File: config.mk
export PLATFORM = ihp-sg13g2
export DESIGN_NAME = reload_down_counter
export DESIGN_NICKNAME = d
export VERILOG_FILES = /design/src/rtl/rdc_pkg.sv /design/src/rtl/rdc_prescaler.sv /design/src/rtl/reload_down_counter.sv
export SDC_FILE = /design/constraint.sdc
export NUM_CORES = 1
export LEC_CHECK = 0
export BUFFER_PORTS_ARGS = -buffer_cell sg13g2_buf_2
export CAP_MARGIN = 20
export CORE_MARGIN = 18
export CORE_UTILIZATION = 25
export CTS_CLUSTER_SIZE = 6
export DETAILED_ROUTE_END_ITERATION = 6
export GPL_TIMING_DRIVEN = 0
export PLACE_DENSITY = 0.52
export SYNTH_ARGS = -nofsm -noshare
export SYNTH_HDL_FRONTEND = slang
export SYNTH_SLANG_ARGS = --single-unit
File: constraint.sdc
create_clock -name clk -period 0.95 [get_ports clk]
set_input_delay 0.0475 -clock clk [delete_from_list [all_inputs] [get_ports clk]]
set_output_delay 0.0475 -clock clk [all_outputs]
set_load 0.02 [all_outputs]
File: src/rtl/rdc_pkg.sv
// Shared types and defaults for reload_down_counter: FSM state encoding,
// mode constants and default widths.
package rdc_pkg;

    typedef enum logic [1:0] {
        IDLE = 2'd0,
        RUN  = 2'd1,
        DONE = 2'd2
    } rdc_state_t;

    localparam logic MODE_ONESHOT = 1'b0;
    localparam logic MODE_RELOAD  = 1'b1;

    localparam int DEFAULT_WIDTH      = 9;
    localparam int DEFAULT_PRESCALE_W = 4;

endpackage : rdc_pkg

File: src/rtl/rdc_prescaler.sv
// Enable prescaler for reload_down_counter: emits tick once every prescale+1
// enabled cycles; clear restarts the interval.
module rdc_prescaler #(
    parameter int PRESCALE_W = 4
) (
    input  logic                  clk,
    input  logic                  rst_n,
    input  logic                  en,
    input  logic                  clear,
    input  logic [PRESCALE_W-1:0] prescale,
    output logic                  tick
);

    logic [PRESCALE_W-1:0] pre_cnt_q;
    logic [PRESCALE_W-1:0] pre_cnt_d;

    // >= rather than == so that lowering prescale mid-interval ticks at once
    assign tick = en && (pre_cnt_q >= prescale);

    always_comb begin
        pre_cnt_d = pre_cnt_q;
        if (clear || tick) begin
            pre_cnt_d = '0;
        end else if (en) begin
            pre_cnt_d = pre_cnt_q + 1'b1;
        end
    end

    always_ff @(posedge clk or negedge rst_n) begin
        if (!rst_n) begin
            pre_cnt_q <= '0;
        end else begin
            pre_cnt_q <= pre_cnt_d;
        end
    end

endmodule : rdc_prescaler

File: src/rtl/reload_down_counter.sv
// Loadable down counter with one-shot / auto-reload modes and a terminal-count
// pulse. The prescaler is built in only when RELOAD_DOWN_COUNTER_PRESCALE_EN is defined.
module reload_down_counter
    import rdc_pkg::*;
#(
    parameter int WIDTH      = DEFAULT_WIDTH,
    parameter int PRESCALE_W = DEFAULT_PRESCALE_W
) (
    input  logic                  clk,
    input  logic                  rst_n,
    input  logic                  en,
    input  logic                  load,
    input  logic [WIDTH-1:0]      load_value,
    input  logic [WIDTH-1:0]      reload_value,
    input  logic                  mode,
    input  logic [PRESCALE_W-1:0] prescale,
    output logic [WIDTH-1:0]      count,
    output logic                  tc,
    output logic                  done,
    output logic                  running
);

    localparam logic [WIDTH-1:0] ONE = WIDTH'(1);

    rdc_state_t       state_q, state_d;
    logic [WIDTH-1:0] count_q, count_d;
    logic             tc_q, tc_d;
    logic             done_q, done_d;
    logic             tick;

`ifdef RELOAD_DOWN_COUNTER_PRESCALE_EN
    rdc_prescaler #(
        .PRESCALE_W (PRESCALE_W)
    ) u_prescaler (
        .clk      (clk),
        .rst_n    (rst_n),
        .en       (en),
        .clear    (load),
        .prescale (prescale),
        .tick     (tick)
    );
`else
    logic unused_prescale;
    assign unused_prescale = ^prescale;
    assign tick            = en;
`endif

    always_comb begin
        state_d = state_q;
        count_d = count_q;
        tc_d    = 1'b0;
        done_d  = done_q;

        if (load) begin
            count_d = load_value;
            if (load_value != '0) begin
                state_d = RUN;
                done_d  = 1'b0;
            end else begin
                state_d = DONE;
                done_d  = 1'b1;
            end
        end else if (tick && (state_q == RUN)) begin
            if (count_q > ONE) begin
                count_d = count_q - ONE;
            end else if (mode == MODE_ONESHOT) begin
                count_d = '0;
                tc_d    = 1'b1;
                done_d  = 1'b1;
                state_d = DONE;
            end else begin
                // mode and reload_value only matter at this terminal tick
                tc_d = 1'b1;
                if (reload_value != '0) begin
                    count_d = reload_value;
                end else begin
                    count_d = '0;
                    done_d  = 1'b1;
                    state_d = DONE;
                end
            end
        end
    end

    always_ff @(posedge clk or negedge rst_n) begin
        if (!rst_n) begin
            state_q <= IDLE;
            count_q <= '0;
            tc_q    <= 1'b0;
            done_q  <= 1'b0;
        end else begin
            state_q <= state_d;
            count_q <= count_d;
            tc_q    <= tc_d;
            done_q  <= done_d;
        end
    end

    assign count   = count_q;
    assign tc      = tc_q;
    assign done    = done_q;
    assign running = (state_q == RUN);

endmodule : reload_down_counter

## Yosys cells after proc, flatten, opt, wreduce, memory -nomap -nowiden

Index checks and enable logic that the tools add are counted.

| storage, ports and cells | value |
|---|---|
| register bits after elaboration | 13 |
| output and inout bits | 12 |
| word-level logic and storage cells | 34 |
| input port bits | 27 |

| cells by class | value |
|---|---|
| muxes and demuxes | 20 |
| add/subtract/negate cells | 1 |
| equality and inequality tests | 3 |
| magnitude comparators | 1 |
| reduce and logical (&&, ||, !) cells | 5 |

Operators by type and width:

| kind | number |
|---|---|
| 2-to-1 mux 9 bit | 5 |
| nonzero test 9 bit | 2 |
| 2-to-1 mux 2 bit | 6 |
| > comparator 9 x 1 -> 1 bit (second input constant) | 1 |
| 2-to-1 mux 1 bit | 9 |
| subtractor 9 x 1 -> 9 bit (second input constant) | 1 |
| inequality test 3 bit (second input constant) | 1 |
| AND reduction 3 bit | 1 |
| == test 2 x 1 -> 1 bit (second input constant) | 1 |
| inequality test 2 bit (second input constant) | 1 |
| nonzero test 2 bit | 1 |
| logical AND 1 bit | 1 |

## Depth between registers and ports, before layout

Gate-level depths: netlist (run 1).

| logic depth | value |
|---|---|
| depth after elaboration | 6 |
| depth in mapped cells | 5 |
| depth with buffers taken out | 4 |

## Least setup slack after synthesis (run 1)

Ideal clock, no wire load.

| timing path | value |
|---|---|
| path kind | reg2reg |
| start | register count_q[2], in the netlist count[2] |
| end | register count_q[1], in the netlist count[1] |
| setup slack | -0.099 ns |
| data arrival time | 0.920 ns |
| clock period less this slack | 1.049 ns |
| cell stages (with the launch flop) | 5 |
| path through | dfrbpq_1 -> or4_2 -> nor2_2 -> mux2_1 -> o21ai_1 |

| on the way | value |
|---|---|
| cells in the longest elaborated chain, start to end | 4 |

Ends and longest elaborated chain:

| what | line | source |
|---|---|---|
| from (decl) | reload_down_counter.sv:26 | `logic [WIDTH-1:0] count_q, count_d;` |
| from (signal assigned) | reload_down_counter.sv:93 | `count_q <= count_d;` |
| > comparator 9 x 1 -> 1 bit | reload_down_counter.sv:64 | `if (count_q > ONE) begin` |
| 2-to-1 mux 9 bit | reload_down_counter.sv:64 |  |
| 2-to-1 mux 9 bit | reload_down_counter.sv:63 | `end else if (tick && (state_q == RUN)) begin` |
| 2-to-1 mux 9 bit | reload_down_counter.sv:54 | `if (load) begin` |

No other way between the ends. The select of a mux whose other input is x is not followed.
A chain may end at the register's enable or synchronous reset.

## Worst setup path after layout (run 1)

| timing path | value |
|---|---|
| start | register count_q[7], in the netlist count[7] |
| end | register count_q[7], in the netlist count[7] |

| on the way | value |
|---|---|
| cells in the longest elaborated chain, start to end | 4 |

Ends and longest elaborated chain:

| what | line |
|---|---|
| subtractor 9 x 1 -> 9 bit or > comparator 9 x 1 -> 1 bit (tied branches) | reload_down_counter.sv:65, reload_down_counter.sv:64 |
| 2-to-1 mux 9 bit (*) | reload_down_counter.sv:64 |
| 2-to-1 mux 9 bit (*) | reload_down_counter.sv:63 |
| 2-to-1 mux 9 bit (*) | reload_down_counter.sv:54 |

Mark *: on every way between the ends. The rest lies on a longest branch, timed or not. The select of a mux whose other input is x is not followed.

==> flow_summary.toml, run 1 <==
[global_route]
grt_antenna_before_repair = 0
grt_pass1_vias = 1110
grt_overflow_total = 0
grt.total_usage_pct = 4.853
grt_pass1_wl_mm = 7.308
grt_max_degree = 9

[power_and_ir_drop]
power_leakage_nw = 246.7
p_per_area_mw_per_mm2 = 643.8
ir_drop_mv = 9.995

[outcome]
violations = "negative setup slack"
outcome = "finished with violations"

[worst_setup_path]
worstPathArrival_ns = 1.09
rr_worst_depth = 5
path_delay_family = "simple AND/OR/NAND/NOR gates"
critPathRequiredTime_ns = 1.01
r2r_start = "count[7]"
r2r-end = "count[7]"
worst_path_largest_cell_delay_ns = 0.29
cp-start-kind = "flop"
endpoint_kind = "flop"
cpMaxStageDelayCell = "or4_2"
worstPathMaxFanout = 6
critPathBufInv = 1
r2r_setup_slack_ns = -0.09
cp_cell_sequence = "or4_2 -> buf_1 -> nor3_2 -> nand3_1 -> nand3b_1"
critPathKind = "flop to flop"

[placed_design]
gp_congestion = 0.5182
pre_cts_slack_ns = -0.2200
dp.cells = 151
hpwlAfterDp_mm = 3.646
io_buffers = 33

[logic_synthesis]
syn_nets = 140
ys_seq_area_share_pct = 37.20
netlist_area_sq_mm = 0.001580
synth-seq-cells = 12
ys_warn_count = 1
netlist_instances = 113
syn_avg_cell_area_sq_um = 13.99
synth.distinct_cells = 27

[timing]
drv_fanout = 0
finalClockSkew_ns = 0.005306
setup_slack_ns = -0.08856
hold_viol = 0
finalSetupViolCount = 10
hold_ws_ns = 0.05868
slew_headroom_pct = 89.79
max_slew.worst_pin.slew_ns = 0.2560
grt_setup_unrepaired = "yes"
timing.final.crit_period_ns = 1.039
finalCritPeriodShare_pct = 109.3
maxSlewViolCount = 0
fmax_mhz = 962.9

[clock_network]
cts_root_buf = "buf_4"
cts_buffer_depth = 2
htreeDepth = 1
cts_tree = "done"
clk_latency_ns = 0.18
cts-buffers-inserted = 3
cts_sinks = 12
clk_pin_slew_ns = 0.04

[finish]
fin_cells = 173
syn_to_final_growth_pct = 36.97
final_cell_mix = "buf_2, buf_1, dfrbpq_2, nand3_1"
final_common_cell = "buf_2"
layout-drive-gt1-share_pct = 36.99
final_nets = 202
num_antenna_cells = 0
final-seq-area_sq_um = 607.8
finish.utilization_pct = 36.15
fill_cells = 414
multi_input_area_sq_um = 961.6

[route]
vias = 1104
drtIter0Drc = 62
viasPerCell = 6.382
drt-wirelength-per-cell_um = 27.74
ant_nets = 0
firstDrtPassIters = 4
routed_wl_mm = 4.799
drc = 0

[worst_hold_path]
holdPathStages = 3
hold_class = "input port to flop"
hold_end = "count[5]"
hp-start = "load_value[5]"

[floorplanning]
ios = 39
rows = 20
coreArea_sq_mm = 0.005988
dieWidth_um = 115.5
tap_cells = 0
start_util_pct = 26.39
dieArea_sq_mm = 0.01334
die_height_um = 115.5

[job]
maxCapViolations = 0
cell type report:
type                            instances  share of cell area [%]
Clock buffer                            3                   2.012
Buffer                                  4                   1.425
Sequential cell                        12                   28.08
Inverter                                6                   1.509
Timing Repair Buffer                   57                   22.55
Multi-Input combinational cell         91                   44.43
per-layer routing:
| metal | vias up | share of wire (%) | global-route usage, % | wire (um) |
|---|---|---|---|---|
| Metal3 | 29 | 44 | 7.598 | 2110 |
| Metal4 | 0 | 2.0 | 0 | 94 |
| Metal2 | 535 | 54 | 12.43 | 2594 |
| Metal1 | 540 | - | - | - |
| Metal5 | - | 0 | 0 | 0 |
metrics by stage:
stage          setup TNS [ns]   power, W  cell area [sq um]
2_1_floorplan         -0.1105  0.0009738               1591
3_3_place_gp          -0.6815   0.001102               1891
3_5_place_dp           -1.541   0.001112               1927
4_1_cts               -0.5716   0.001378               2112
5_1_grt                -1.218   0.001453               2165
6_report              -0.7159   0.001393               2165
state kept, by name (all words and copies together), names as in the netlist:
signal / flops
count: 9
state_q: 1
done: 1
tc: 1
how the worst max path moves through the flow:
stage,from,end,slack (ns),depth (start not counted)
6_report,count[7],count[7],-0.09,5
4_1_cts,count[2],count[2],-0.10,4
3_5_place_dp,done,count[3],-0.22,6
5_1_grt,count[2],count[7],-0.14,5
3_3_place_gp,count[1],count[2],-0.13,4
2_1_floorplan,count[1],count[1],-0.05,4
cell families after synthesis:
kind of cell,count (synthesis),share of synthesized area (%)
compound gates,22,14.11
mux,4,4.593
simple gates,63,38.24
flops,12,37.20
xor+xnor,2,1.837
buf+inv,10,4.019
synth_stat cells:
cell / number / area, sq um
inv_1: 6 / 32.66
nand3b_1: 2 / 25.40
a221oi_1: 1 / 14.52
or3_1: 2 / 25.40
dfrbpq_1: 12 / 587.9
a21o_1: 2 / 25.40
xor2_1: 1 / 14.52
or4_2: 2 / 32.66
nor2b_1: 10 / 90.72
o21ai_1: 6 / 54.43
nor3_2: 1 / 16.33
nand3_1: 10 / 90.72
nand4_1: 2 / 21.77
nor2_1: 7 / 50.80
nor4_2: 1 / 21.77
and2_1: 4 / 36.29
a22oi_1: 6 / 65.09
nand2b_1: 1 / 9.072
nand2_1: 8 / 58.06
a21oi_1: 7 / 63.50
mux2_1: 4 / 72.58
buf_2: 1 / 9.072
xnor2_1: 1 / 14.52
buf_1: 3 / 21.77
nor4_1: 3 / 32.66
nor2_2: 1 / 10.89
nor3_1: 9 / 81.65
where the power goes:
group          total (W)  internal, W  switching [W]
Sequential      0.000793     0.000749      0.0000441
Combinational   0.000365     0.000175       0.000190
Clock           0.000235     0.000117       0.000118
Total            0.00139      0.00104       0.000352
worst min-delay path: cells and delay by family:
kind            cells  cell delay [ns]
compound gates      1             0.04
buf+inv             1             0.07
simple gates        1             0.04
timing repair:
| action | CTS | global route |
|---|---|---|
| setup buffers | 15 | 4 |
| endpoints found under the setup margin | 12 | 11 |
| gates resized for setup | 11 | 6 |
| hold buffers | 0 | 0 |
| pin swaps | 14 | 10 |
Note: power is estimated with default switching activity, not from simulation.
==> inputs of run 2 (changes only) <==
clock period = 0.9 ns   (was 0.95 ns; I/O delays follow)
==> flow_summary.toml, run 2 (same netlist as run 1, synthesis figures left out) <==
[finish]
layout-drive-gt1-share_pct = 35.59
syn_to_final_growth_pct = 38.81
num_antenna_cells = 0
fill_cells = 409
fin_area_sq_mm = 0.002194
final_cell_mix = "buf_2, buf_1, dfrbpq_2, nand3_1"
final_nets = 205
largest_reg_flops = 9
final_common_cell = "buf_2"

[power_and_ir_drop]
clkPwrFrac_pct = 17.1
p_int_w = 0.001125
p_seq_share_pct = 55.6
swShare_pct = 24.94
ir_drop_mv = 10.42
combPwrFrac_pct = 27.3
power_switching_w = 0.0003739
p_per_area_mw_per_mm2 = 683.5
power_leakage_nw = 243.4

[clock_network]
clk_latency_ns = 0.17
clk_pin_slew_ns = 0.05
cts_sinks = 12
cts_buffer_depth = 2
htreeDepth = 1
cts_root_buf = "buf_4"
hold_buffers = 0
cts-buffers-inserted = 3
cts_tree = "done"

[outcome]
outcome = "finished with violations"
violations = "negative setup slack"

[timing]
drv_fanout = 0
timing.final.crit_period_ns = 1.044
hold_viol = 0
finalCritPeriodShare_pct = 116.0
grt_setup_unrepaired = "yes"
tns_ns = -1.362
maxSlewViolCount = 0
setup_slack_ns = -0.1444
max_slew.worst_pin.slew_ns = 0.2351
slew_headroom_pct = 90.63
finalSetupViolCount = 12
fmax_mhz = 957.5
finalClockSkew_ns = 0.001838

[floorplanning]
dieArea_sq_mm = 0.01334
coreArea_sq_mm = 0.005988
ios = 39
tap_cells = 0
die_height_um = 115.5
rows = 20
dieWidth_um = 115.5
start_util_pct = 26.39

[worst_setup_path]
endpoint_kind = "flop"
critPathRequiredTime_ns = 0.95
critPathKind = "flop to flop"
worstPathMaxFanout = 4
cp-start-kind = "flop"
worstPathArrival_ns = 1.10

[route]
ant_nets = 0
routed_wl_mm = 4.796
drt-wirelength-per-cell_um = 27.10
firstDrtPassIters = 4
viasPerCell = 6.085
drc = 0
vias = 1077
drtIter0Drc = 85

[placed_design]
gp_congestion = 0.5077
dpl-instance-area_sq_mm = 0.001932
hpwlAfterDp_mm = 3.688
io_buffers = 33

[global_route]
grt_pass1_vias = 1083
grt_overflow_total = 0
grt_pass1_wl_mm = 7.538
grt_max_degree = 9
grt.total_usage_pct = 5.019
grt_antenna_before_repair = 0

[worst_hold_path]
hold_class = "input port to flop"

[job]
maxCapViolations = 0
## run 2: cell types whose count changed in the layout (fill, tap and decap cells not counted), sizes merged
cell,previous run,this run
buf,64,68
## run 2: timing repair
item / in CTS / in global routing
endpoints found under the setup margin: 12 / 12
pin swaps: 14 / 8
gates resized for setup: 11 / 3
setup buffers: 19 / 3
## run 2: stage by stage
stage	utilization (%)	cells	hold slack, ns	total power [W]	setup slack, ns
2_1_floorplan	-	113	0.1406	0.001032	-0.1030
3_3_place_gp	31.67	146	0.2351	0.001169	-0.1857
3_5_place_dp	32.27	151	0.2312	0.001179	-0.2593
4_1_cts	36.12	174	0.04134	0.001493	-0.1315
5_1_grt	36.64	177	0.06482	0.001582	-0.1986
6_report	36.64	177	0.04709	0.001499	-0.1444
## run 2: critical path, stage by stage, from the launching register on
cell and delay [ns]:
dfrbpq_2 0.21, or4_2 0.29, buf_2 0.11, nor3_2 0.13, a21oi_1 0.11, a21oi_1 0.08
## run 2: path summary, 6_finish.rpt
kind,startpoint,end,slack [ns],cells after the start
worst max register to register,count[2],count[6],-0.14,5
min in group asynchronous,rst_n,count[7],0.20,2
max in group asynchronous,rst_n,count[2],0.58,2
worst max-delay path,count[2],count[6],-0.14,5
worst min-delay path,load_value[5],count[5],0.05,3
worst min register to register,state_q[0],state_q[0],0.36,2
## run 2: power groups by stage
stage | logic (W) | registers [W] | clock network, W
floorplan | 0.000169 | 0.000864 | 0
global placement | 0.000318 | 0.000851 | 0
detailed placement | 0.000326 | 0.000853 | 0
CTS | 0.000396 | 0.000832 | 0.000265
global route | 0.000448 | 0.000840 | 0.000294
finish | 0.000409 | 0.000834 | 0.000257
## run 2: layout make-up
cell class              instances  area (sq um)  area share (%)
multi-input cells              91         952.6           43.42
plain buffers                   4         30.84           1.406
clock buffers                   4         50.80           2.316
repair buffers                 60         518.9           23.66
flip-flops and latches         12         607.8           27.71
inverters                       6         32.66           1.489
## run 2: routing by layer
layer	routed length (um)	track usage, %
Metal5	0	0
Metal3	1936	7.257
Metal2	2589	13.66
Metal4	270	0
